File: src/rtl/csel_subtractor_pipe.sv
// Two-stage pipelined carry-select subtractor: Diff = A - B - Bin.
// Stage 1 resolves the low segment and precomputes both high-segment
// candidates. Stage 2 picks one using the low-segment carry and registers
// the result with its flags. Valid/ready flow control is on both sides.
`timescale 1ns/1ps

module csel_subtractor_pipe #(
    parameter int WIDTH = 32,
    parameter int LO_W  = WIDTH / 2
) (
    input  logic             clk,
    input  logic             rst,
    input  logic             in_valid,
    output logic             in_ready,
    input  logic [WIDTH-1:0] A,
    input  logic [WIDTH-1:0] B,
    input  logic             Bin,
    output logic             out_valid,
    input  logic             out_ready,
    output logic [WIDTH-1:0] Diff,
    output logic             Bout,
    output logic             Zero,
    output logic             Neg,
    output logic             Ovf
);

    localparam int HI_W = WIDTH - LO_W;

    // ------------------------------------------------------------------
    // Handshake
    // ------------------------------------------------------------------
    logic r_s1_valid;
    logic r_out_valid;
    logic w_s2_adv;
    logic w_s1_adv;
    logic w_accept;

    // Output stage can take a new beat when empty or being drained.
    assign w_s2_adv = ~r_out_valid | out_ready;
    // in_ready depends only on registered state and out_ready, never on in_valid.
    assign in_ready = ~r_s1_valid | w_s2_adv;
    assign w_accept = in_valid & in_ready;
    assign w_s1_adv = r_s1_valid & w_s2_adv;

    // ------------------------------------------------------------------
    // Stage 1 arithmetic: A + ~B + ~Bin, split into two segments
    // ------------------------------------------------------------------
    logic [WIDTH-1:0] w_nb;
    logic [LO_W:0]    w_lo_sum;
    logic [HI_W:0]    w_hi0_sum;
    logic [HI_W:0]    w_hi1_sum;

    assign w_nb = ~B;

    // Low segment takes the real carry-in (~Bin).
    assign w_lo_sum  = {1'b0, A[LO_W-1:0]} + {1'b0, w_nb[LO_W-1:0]}
                     + {{LO_W{1'b0}}, ~Bin};
    // High segment precomputed for both possible carries out of the low segment.
    assign w_hi0_sum = {1'b0, A[WIDTH-1:LO_W]} + {1'b0, w_nb[WIDTH-1:LO_W]};
    assign w_hi1_sum = {1'b0, A[WIDTH-1:LO_W]} + {1'b0, w_nb[WIDTH-1:LO_W]}
                     + {{HI_W{1'b0}}, 1'b1};

    logic [LO_W-1:0] r_lo;
    logic            r_c_lo;
    logic [HI_W-1:0] r_hi0;
    logic [HI_W-1:0] r_hi1;
    logic            r_c0;
    logic            r_c1;
    logic            r_a_msb;
    logic            r_b_msb;

    // Stage 1 valid: set on accept, cleared when it drains with no new accept.
    always_ff @(posedge clk or posedge rst) begin
        if (rst) begin
            r_s1_valid <= 1'b0;
        end else if (w_accept) begin
            r_s1_valid <= 1'b1;
        end else if (w_s1_adv) begin
            r_s1_valid <= 1'b0;
        end
    end

    // Stage 1 data: capture low result and both high candidates on accept.
    always_ff @(posedge clk or posedge rst) begin
        if (rst) begin
            r_lo    <= '0;
            r_c_lo  <= 1'b0;
            r_hi0   <= '0;
            r_hi1   <= '0;
            r_c0    <= 1'b0;
            r_c1    <= 1'b0;
            r_a_msb <= 1'b0;
            r_b_msb <= 1'b0;
        end else if (w_accept) begin
            r_lo    <= w_lo_sum[LO_W-1:0];
            r_c_lo  <= w_lo_sum[LO_W];
            r_hi0   <= w_hi0_sum[HI_W-1:0];
            r_c0    <= w_hi0_sum[HI_W];
            r_hi1   <= w_hi1_sum[HI_W-1:0];
            r_c1    <= w_hi1_sum[HI_W];
            r_a_msb <= A[WIDTH-1];
            r_b_msb <= B[WIDTH-1];
        end
    end

    // ------------------------------------------------------------------
    // Stage 2: carry select and flag generation
    // ------------------------------------------------------------------
    logic [HI_W-1:0]  w_hi;
    logic             w_carry;
    logic [WIDTH-1:0] w_diff;
    logic             w_ovf;

    assign w_hi    = r_c_lo ? r_hi1 : r_hi0;
    assign w_carry = r_c_lo ? r_c1  : r_c0;
    assign w_diff  = {w_hi, r_lo};
    // Signed overflow: operands of opposite sign and result sign differs from A.
    assign w_ovf   = (r_a_msb != r_b_msb) && (w_diff[WIDTH-1] != r_a_msb);

    logic [WIDTH-1:0] r_diff;
    logic             r_bout;
    logic             r_zero;
    logic             r_neg;
    logic             r_ovf;

    // Output valid: set when stage 1 moves in, cleared once consumed with nothing behind it.
    always_ff @(posedge clk or posedge rst) begin
        if (rst) begin
            r_out_valid <= 1'b0;
        end else if (w_s1_adv) begin
            r_out_valid <= 1'b1;
        end else if (w_s2_adv) begin
            r_out_valid <= 1'b0;
        end
    end

    // Output data: only updates when stage 1 advances, so it holds under backpressure.
    always_ff @(posedge clk or posedge rst) begin
        if (rst) begin
            r_diff <= '0;
            r_bout <= 1'b0;
            r_zero <= 1'b0;
            r_neg  <= 1'b0;
            r_ovf  <= 1'b0;
        end else if (w_s1_adv) begin
            r_diff <= w_diff;
            r_bout <= ~w_carry;
            r_zero <= (w_diff == '0);
            r_neg  <= w_diff[WIDTH-1];
            r_ovf  <= w_ovf;
        end
    end

    assign out_valid = r_out_valid;
    assign Diff      = r_diff;
    assign Bout      = r_bout;
    assign Zero      = r_zero;
    assign Neg       = r_neg;
    assign Ovf       = r_ovf;

endmodule
File: config.mk
export PLATFORM = ihp-sg13g2
export DESIGN_NAME = csel_subtractor_pipe
export DESIGN_NICKNAME = d
export VERILOG_FILES = /design/src/rtl/csel_subtractor_pipe.sv
export SDC_FILE = /design/constraint.sdc
export NUM_CORES = 1
export LEC_CHECK = 0
export BUFFER_PORTS_ARGS = -buffer_cell sg13g2_buf_2
export CAP_MARGIN = 20
export CORE_MARGIN = 20
export CORE_UTILIZATION = 40
export CTS_BUF_LIST = sg13g2_buf_16
export CTS_CLUSTER_SIZE = 5
export DETAILED_ROUTE_END_ITERATION = 10
export GPL_TIMING_DRIVEN = 0
export HOLD_SLACK_MARGIN = 0.02
export SYNTH_ARGS = -nofsm -noshare
export SYNTH_HDL_FRONTEND = slang
export SYNTH_SLANG_ARGS = --single-unit
File: constraint.sdc
create_clock -name clk -period 2.9 [get_ports clk]
set_clock_uncertainty 0.05 [all_clocks]
set_input_delay 0.29 -clock clk [delete_from_list [all_inputs] [get_ports clk]]
set_output_delay 0.29 -clock clk [all_outputs]
set_load 0.05 [all_outputs]
==> results.sh, run 1 <==
export IMPL_numClockSinks=90
export IMPL_fin_setup_tns_ns=0
export IMPL_nets=874
export IMPL_vias=4947
export IMPL_grt_overflow=0
export IMPL_period_minus_slack_ns=2.28
export IMPL_synth_ff_type="dfrbpq_1"
export IMPL_fillers=1449
export IMPL_powerDensity_mw_per_mm2=374
export IMPL_path_buf_inv=1
export IMPL_dr_pass1_iters=4
export IMPL_wire_per_inst_um=26.3
export IMPL_ant_nets=0
export IMPL_yosys_cell_types_count=32
export IMPL_tap_cells=0
export IMPL_path_cells="buf_2 > nand2b_1 > a21o_2 > a21o_2 > a21o_1 > a221oi_1 > a221oi_1 > o21ai_1 > o21ai_1 > nand3_1 > o21ai_1 > a221oi_1 > mux2_1"
export IMPL_syn_avg_cell_area_um2=15.5
export IMPL_clk_pin_slew_ns=0.02
export IMPL_htreeDepth=4
export IMPL_violations="max-fanout violations"
export IMPL_hp_start="in_valid"
export IMPL_ir_drop_mv=12.6
export IMPL_tritoncts="built"
export IMPL_grt_max_degree=17
export IMPL_clockRootBuffer="buf_16"
export IMPL_hold_slack_ns=0.207
export IMPL_syn_instance_count=648
export IMPL_crit_fanout=3
export IMPL_hold_buffers=0
export IMPL_n_antenna_cell=0
export IMPL_ys_ff_latch=90
export IMPL_worst_path_max_delay_cell="a221oi_1"
export IMPL_post_drt_via_cell_ratio=6.11
export IMPL_grtUsageTotal_pct=7.21
export IMPL_route_metal3_wl_um=9720
export IMPL_cp_end_kind="register"
export IMPL_grt_pass1_wl_um=32600
export IMPL_crit_family="compound AO/OA/AOI/OAI gates"
export IMPL_clk_latency_ns=0.21
export IMPL_num_rows=41
export IMPL_io_pins=107
export IMPL_worst_pin_slew_ns=0.328
export IMPL_critPathArrivalTime_ns=2.32
export IMPL_startpoint_type="input pin"
export IMPL_wl_metal4_um=407
export IMPL_postCtsSetupBuffers=0
export IMPL_numPortBuffers=102
export IMPL_wl_metal2_um=11100
export IMPL_finalSetupViolCount=0
export IMPL_crit_type="in -> reg"
export IMPL_die_y_um=198
export IMPL_required_ns=2.94
export IMPL_finalHoldViolCount=0
export IMPL_p_leak_uw=0.851
export IMPL_antenna_found_initial=0
export IMPL_drc=0
export IMPL_synthesis_nets=717
export IMPL_post_place_ws_ns=0.373
export IMPL_final_area_mm2=0.0120
export IMPL_drive_gt1_share_pct=17.2
export IMPL_startpoint="Bin"
export IMPL_rsz0062_at_grt="false"
export IMPL_cpPeakStageDelay_ns=0.31
export IMPL_place_gp_congestion=0.533
export IMPL_die_w_um=198
export IMPL_core_mm2=0.0245
export IMPL_setup_ws_ns=0.621
export IMPL_outcome="finished, violations left"
export IMPL_ys_seq_area_share_pct=44.0
export IMPL_place_area_mm2=0.0112
export IMPL_routed_wl_um=21300
export IMPL_netlist_area_mm2=0.0100
export IMPL_drv_fanout=1
export IMPL_min_path_type="in -> reg"
export IMPL_slew_headroom_pct=86.9
export IMPL_rr_startpoint="r_c_lo"
export IMPL_start_util_pct=41.0
export IMPL_cts_resized=0
export IMPL_ctsLongestPathBuffers=2
export IMPL_first_iter_violations=256
export IMPL_drv_cap=0
export IMPL_die_area_mm2=0.0393
export IMPL_ys_warn_count=1
export IMPL_maxClockFrequency_mhz=439
export IMPL_numCtsBuffers=17
export IMPL_period_share_pct=78.6
export IMPL_hpwl_um=17700
export IMPL_syn2layout_area_growth_pct=19.8
export IMPL_drv_slew=0
export IMPL_grt_pass1_vias=5024
## cells by family after synthesis
logic type | synth area share, %
and+or+nand+nor | 23.3
muxes | 5.79
buffers and inverters | 3.96
xor gates and xnor gates | 8.68
DFF | 44.0
AOI/OAI and AO/OA | 14.3
## per-layer routing
metal	global-route usage (%)	part of all wire, %
Metal2	17.8	52
Metal3	11.7	46
Metal4	0	1.9
Metal5	0	0.094
## where the power goes
group          switching (uW)  total [uW]  internal, uW
clock                     380        1230           851
sequential                130        2220          2090
combinational             655        1040           387
## synthesized netlist by cell type (3+ instances only)
master | instances | share of area, %
dfrbpq_1 | 90 | 44
nand2_1 | 88 | 6.4
o21ai_1 | 85 | 7.7
xnor2_1 | 44 | 6.4
nand2b_1 | 38 | 3.4
a21oi_1 | 37 | 3.3
nor2_1 | 33 | 2.4
mux2_1 | 32 | 5.8
nor2b_1 | 28 | 2.5
inv_1 | 23 | 1.2
and2_1 | 20 | 1.8
buf_1 | 20 | 1.4
xor2_1 | 16 | 2.3
nand3_1 | 13 | 1.2
nor4_1 | 12 | 1.3
a221oi_1 | 11 | 1.6
nor3_1 | 11 | 1.0
a21o_1 | 7 | 0.89
nand3b_1 | 6 | 0.76
nand4_1 | 5 | 0.54
a22oi_1 | 3 | 0.32
buf_2 | 3 | 0.27
buf_8 | 3 | 0.71
nand2b_2 | 3 | 0.43
nor2b_2 | 3 | 0.38
or2_1 | 3 | 0.27
or3_1 | 3 | 0.38
## state kept, by name, indices dropped and copies added (netlist names), 16 cells and up
name	cells
r_lo	16
r_hi1	16
r_hi0	16
Diff	31
## worst paths after layout
kind	to	slack, ns	cells past startpoint
max in group asynchronous	Diff[11]	1.67	6
worst min-delay path	r_s1_valid	0.21	2
worst max-delay path	r_c_lo	0.62	13
min in group asynchronous	r_hi1[9]	0.58	4
worst min register to register	Diff[19]	0.23	2
worst max register to register	Zero	1.38	8
## area by class of cell
class | count | area [um^2] | share of cell area, %
Multi-Input combinational cell | 507 | 5220 | 43.4
Buffer | 28 | 272 | 2.26
Timing Repair Buffer | 138 | 1190 | 9.87
Clock inverter | 6 | 32.7 | 0.272
Inverter | 23 | 125 | 1.04
Sequential cell | 90 | 4410 | 36.7
Clock buffer | 17 | 771 | 6.42
## per-stage QoR
| step | utilization [%] | total power (uW) | std cells |
|---|---|---|---|
| finish | 49.1 | 4500 | 809 |
| global route | 49.1 | 4670 | 809 |
| CTS | 49.1 | 4530 | 809 |
| detailed placement | 45.8 | 3290 | 786 |
| global placement | 44.8 | 3250 | 750 |
| floorplan | - | 2930 | 648 |
## cells in the final DEF (no fill, tap or decap), types with 29 or more instances in the layout
master and count:
buf_1 56, mux2_1 32, a21oi_1 37, dfrbpq_1 90
buf_2 105, inv_1 29, nor2_1 33, o21ai_1 85
xnor2_1 44, nand2b_1 38, nand2_1 88
No activity file was read; power rests on OpenSTA's default activity.
==> inputs of run 2 (changes only) <==
==> constraint.sdc (replaced) <==
create_clock -name clk -period 2.15 [get_ports clk]
set_clock_uncertainty 0.05 [all_clocks]
set_input_delay 0.215 -clock clk [delete_from_list [all_inputs] [get_ports clk]]
set_output_delay 0.215 -clock clk [all_outputs]
set_load 0.05 [all_outputs]
==> results.sh, run 2 (synthesis gave the netlist of run 1 again) <==
export IMPL_outcome="finished, violations left"
export IMPL_violations="max-fanout violations"
export IMPL_core_mm2=0.0245
export IMPL_path_cells="buf_2 > nand2b_2 > nand3_1 > nor4_2 > buf_2 > o21ai_1 > buf_2 > a221oi_1 > buf_2 > o21ai_1 > nand3_1 > buf_4 > nor2_2 > o21ai_1 > xor2_1 > xnor2_1 > o21ai_1"
export IMPL_powerDensity_mw_per_mm2=493
export IMPL_post_drt_via_cell_ratio=5.95
export IMPL_grt_pass1_wl_um=32700
export IMPL_grt_overflow=0
export IMPL_slew_headroom_pct=89.2
export IMPL_crit_type="in -> reg"
export IMPL_ant_nets=0
export IMPL_ctsLongestPathBuffers=2
export IMPL_tritoncts="built"
export IMPL_period_minus_slack_ns=2.03
export IMPL_drv_slew=0
export IMPL_clk_latency_ns=0.21
export IMPL_post_place_ws_ns=-0.302
export IMPL_final_common_cell="buf_2"
export IMPL_drive_gt1_share_pct=18.2
export IMPL_finalSetupViolCount=0
export IMPL_required_ns=2.18
export IMPL_n_antenna_cell=0
export IMPL_hp_start="in_valid"
export IMPL_grt_max_degree=17
export IMPL_routed_wl_um=21700
export IMPL_mostFrequentLayoutCells="106 x buf_2, 90 x dfrbpq_1, 88 x nand2_1"
export IMPL_die_y_um=198
export IMPL_dr_pass1_iters=4
export IMPL_finalHoldViolCount=0
export IMPL_place_gp_congestion=0.533
export IMPL_fin_setup_tns_ns=0
export IMPL_period_share_pct=94.4
export IMPL_first_iter_violations=250
export IMPL_startpoint_type="input pin"
export IMPL_crit_family="compound AO/OA/AOI/OAI gates"
export IMPL_reg2reg_to="Zero"
export IMPL_worst_path_max_delay_cell="a221oi_1"
export IMPL_syn2layout_area_growth_pct=23.3
export IMPL_grtUsageTotal_pct=7.22
export IMPL_path_buf_inv=5
export IMPL_fillers=1443
export IMPL_ff2ff_setup_slack_ns=0.64
export IMPL_setup_ws_ns=0.119
export IMPL_grt_pass1_vias=5033
export IMPL_clk_pin_slew_ns=0.02
export IMPL_critPathArrivalTime_ns=2.06
export IMPL_maxClockFrequency_mhz=492
export IMPL_min_path_type="in -> reg"
export IMPL_die_w_um=198
export IMPL_antenna_found_initial=0
export IMPL_vias=5018
export IMPL_drc=0
export IMPL_crit_fanout=5
export IMPL_io_pins=107
export IMPL_clockRootBuffer="buf_16"
export IMPL_nets=909
export IMPL_cp_end_kind="register"
export IMPL_numPortBuffers=102
export IMPL_die_area_mm2=0.0393
export IMPL_worstHoldPathCells=2
export IMPL_numClockSinks=90
export IMPL_numCtsBuffers=17
export IMPL_min_to="r_s1_valid"
export IMPL_start_util_pct=41.0
export IMPL_ir_drop_mv=17.4
export IMPL_total_power_uw=6100
export IMPL_rr_startpoint="r_c_lo"
export IMPL_drv_fanout=1
export IMPL_tap_cells=0
export IMPL_p_leak_uw=0.832
export IMPL_rr_worst_depth=8
export IMPL_cpPeakStageDelay_ns=0.21
export IMPL_drv_cap=0
export IMPL_worst_pin_slew_ns=0.272
export IMPL_htreeDepth=4
export IMPL_hold_buffers=0
export IMPL_largest_reg_flops=31
export IMPL_hpwl_um=17700
export IMPL_wire_per_inst_um=25.7
export IMPL_num_rows=41
==> run 2: changes by cell type in the layout (fill, tap and decap cells not counted), sizes merged <==
cell | before | now
buf | 183 | 218
==> run 2: area by class of cell <==
class	instances	area, um^2	share of cell area [%]
buffer	27	263	2.13
clock buffer	17	771	6.24
clock inverter	6	32.7	0.264
inverter	23	127	1.03
multi-input combinational	507	5280	42.7
sequential	90	4410	35.7
timing repair buffer	174	1480	12.0
==> run 2: worst max-delay path by stage <==
stage,start,endpoint,slack [ns],cells past startpoint
2_1_floorplan,rst,Bout,0.12,1
3_3_place_gp,rst,r_s1_valid,-0.46,2
3_5_place_dp,Bin,r_c_lo,-0.30,13
4_1_cts,B[16],r_hi0[15],0.005,16
5_1_grt,B[16],r_hi1[14],-0.03,17
6_report,B[20],r_hi1[14],0.12,17
==> run 2: layer usage <==
| metal | up-vias | wire length [um] | GRT usage [%] |
|---|---|---|---|
| Metal3 | 80 | 9780 | 11.7 |
| Metal5 | - | 0 | 0 |
| Metal4 | 0 | 576 | 0.103 |
| Metal2 | 2273 | 11300 | 17.8 |
| Metal1 | 2665 | - | - |
==> run 2: power breakdown <==
| group | internal (uW) | switching, uW |
|---|---|---|
| Combinational | 549 | 896 |
| Sequential | 2820 | 174 |
| Clock | 1150 | 511 |
| Total | 4520 | 1580 |
==> run 2: metrics by stage <==
stage / instances / utilization (%) / hold WS (ns) / instance area, um^2
floorplan: 648 / - / 0.211 / 10000
global placement: 750 / 44.8 / 0.222 / 11000
detailed placement: 786 / 45.8 / 0.226 / 11200
CTS: 811 / 49.2 / 0.121 / 12000
global route: 844 / 50.5 / 0.136 / 12400
finish: 844 / 50.5 / 0.133 / 12400
==> run 2: timing repair <==
item                       CTS  global route
resized for setup            0            14
setup buffers                2            34
setup endpoints to repair    2            10
pin swaps                    2            24
==> inputs of run 3 (changes only) <==
--- a/config.mk
+++ b/config.mk
@@ -8,7 +8,7 @@
 export BUFFER_PORTS_ARGS = -buffer_cell sg13g2_buf_2
 export CAP_MARGIN = 20
 export CORE_MARGIN = 20
-export CORE_UTILIZATION = 40
+export CORE_UTILIZATION = 25
 export CTS_BUF_LIST = sg13g2_buf_16
 export CTS_CLUSTER_SIZE = 5
 export DETAILED_ROUTE_END_ITERATION = 10
==> results.sh, run 3 (synthesis gave the netlist of run 1 again) <==
export IMPL_powerDensity_mw_per_mm2=496
export IMPL_start_util_pct=25.6
export IMPL_clockRootBuffer="buf_16"
export IMPL_period_share_pct=95.6
export IMPL_drive_gt1_share_pct=18.1
export IMPL_grt_use_metal4_pct=0.188
export IMPL_wire_per_inst_um=27.4
export IMPL_grtUsageTotal_pct=5.31
export IMPL_core_mm2=0.0392
export IMPL_tap_cells=0
export IMPL_tritoncts="built"
export IMPL_finalHoldViolCount=0
export IMPL_place_gp_congestion=0.518
export IMPL_die_area_mm2=0.0577
export IMPL_grt_max_degree=17
export IMPL_worst_pin_slew_ns=0.301
export IMPL_syn2layout_area_growth_pct=22.6
export IMPL_post_place_cells=785
export IMPL_finalSetupViolCount=0
export IMPL_total_power_uw=6100
export IMPL_outcome="finished, violations left"
export IMPL_hold_buffers=0
export IMPL_antenna_found_initial=0
export IMPL_p_switching_uw=1590
export IMPL_crit_type="in -> reg"
export IMPL_hp_start="in_valid"
export IMPL_htreeDepth=4
export IMPL_final_common_cell="buf_2"
export IMPL_grt_pass1_wl_um=35300
export IMPL_numClockSinks=90
export IMPL_gr_usage_metal2_pct=12.1
export IMPL_metal3_usage_pct=9.26
export IMPL_post_drt_via_cell_ratio=5.89
export IMPL_fillers=2664
export IMPL_numPortBuffers=102
export IMPL_routed_wl_um=22900
export IMPL_slew_headroom_pct=88.0
export IMPL_sw_frac_of_total_pct=26.0
export IMPL_fin_util_pct=31.3
export IMPL_worstHoldPathCells=2
export IMPL_layoutNonFillerInstCount=836
export IMPL_clk_pin_slew_ns=0.03
export IMPL_ctsLongestPathBuffers=2
export IMPL_rsz0062_at_grt="true"
export IMPL_reg2reg_to="Zero"
export IMPL_rr_startpoint="r_c_lo"
export IMPL_rr_worst_depth=8
export IMPL_dr_pass1_iters=4
export IMPL_maxClockFrequency_mhz=487
export IMPL_share_comb_of_total_power_pct=23.5
export IMPL_grt_overflow=0
export IMPL_io_pins=107
export IMPL_p_int_uw=4510
export IMPL_required_ns=2.18
export IMPL_drv_cap=0
export IMPL_critPathArrivalTime_ns=2.09
export IMPL_seqPwrFrac_pct=49.1
export IMPL_die_w_um=240
export IMPL_min_path_type="in -> reg"
export IMPL_power_share_clock_pct=27.3
export IMPL_min_to="r_s1_valid"
export IMPL_numCtsBuffers=17
export IMPL_cp_end_kind="register"
export IMPL_vias=4923
export IMPL_num_rows=52
export IMPL_crit_fanout=5
export IMPL_nets=901
export IMPL_drc=0
export IMPL_startpoint_type="input pin"
export IMPL_grt_pass1_vias=5248
export IMPL_top_usage_layer="Metal2"
export IMPL_violations="max-fanout violations"
export IMPL_hold_slack_ns=0.130
export IMPL_n_antenna_cell=0
export IMPL_p_leak_uw=1.74
export IMPL_ir_drop_mv=6.15
export IMPL_first_iter_violations=236
export IMPL_clk_latency_ns=0.21
export IMPL_ant_nets=0
export IMPL_die_y_um=240
export IMPL_largest_reg_flops=31
export IMPL_ff2ff_setup_slack_ns=0.67
export IMPL_drv_slew=0
export IMPL_hpwl_um=19000
export IMPL_period_minus_slack_ns=2.05
export IMPL_mostFrequentLayoutCells="105 x buf_2, 90 x dfrbpq_1, 88 x nand2_1"
export IMPL_drv_fanout=1
-- run 3: worst max path at each step --
| stage | start | endpoint | slack [ns] |
|---|---|---|---|
| final | B[20] | r_hi1[14] | 0.1 |
| after global routing | B[20] | r_hi1[14] | -0.07 |
| after CTS | B[20] | r_hi1[15] | 0.004 |
| after detailed placement | Bin | r_c_lo | -0.40 |
| after global placement | rst | r_hi1[4] | -0.55 |
| after floorplan | rst | Bout | 0.12 |
-- run 3: layout make-up --
| class | instances | area (um^2) | area share, % |
|---|---|---|---|
| Clock inverter | 6 | 32.7 | 0.266 |
| Inverter | 23 | 125 | 1.02 |
| Timing Repair Buffer | 165 | 1420 | 11.5 |
| Multi-Input combinational cell | 507 | 5270 | 42.8 |
| Clock buffer | 17 | 771 | 6.27 |
| Buffer | 28 | 278 | 2.26 |
| Sequential cell | 90 | 4410 | 35.9 |
-- run 3: power groups by stage --
stage | clock [uW] | sequential (uW) | combinational (uW)
final | 1670 | 3000 | 1440
after global routing | 1750 | 3040 | 1580
after CTS | 1690 | 3010 | 1440
after detailed placement | 0 | 3020 | 1430
after global placement | 0 | 3020 | 1390
after floorplan | 0 | 3310 | 643
-- run 3: what timing repair did --
action / CTS / global route
hold endpoints to repair: 0 / 0
setup endpoints to repair: 3 / 10
setup buffers: 4 / 24
gates resized for setup: 0 / 14
pin swaps: 5 / 29
-- run 3: stage by stage --
step / cell area, um^2 / setup TNS (ns) / worst slack, ns
CTS: 12000 / 0 / 0.00382
finish: 12300 / 0 / 0.0954
global placement: 11000 / -49.70 / -0.548
floorplan: 10000 / 0 / 0.122
detailed placement: 11200 / -2.16 / -0.397
global route: 12300 / -0.164 / -0.0688
-- run 3: critical path, cell delays in order --
cell and delay, ns:
buf_2 0.06, nand2b_2 0.10, nand3_1 0.11, nor4_2 0.24
o21ai_1 0.09, buf_2 0.09, a221oi_1 0.18, buf_2 0.14
o21ai_1 0.07, nand3_1 0.08, buf_2 0.11, nor2_2 0.03
o21ai_1 0.17, xor2_1 0.21, xnor2_1 0.11, o21ai_1 0.08
-- run 3: metal layers --
layer	wire [um]	vias to the layer above	part of all wire (%)
Metal1	-	2653	-
Metal2	11400	2188	50
Metal3	10900	80	48
Metal4	583	2	2.5
Metal5	11	-	0.048
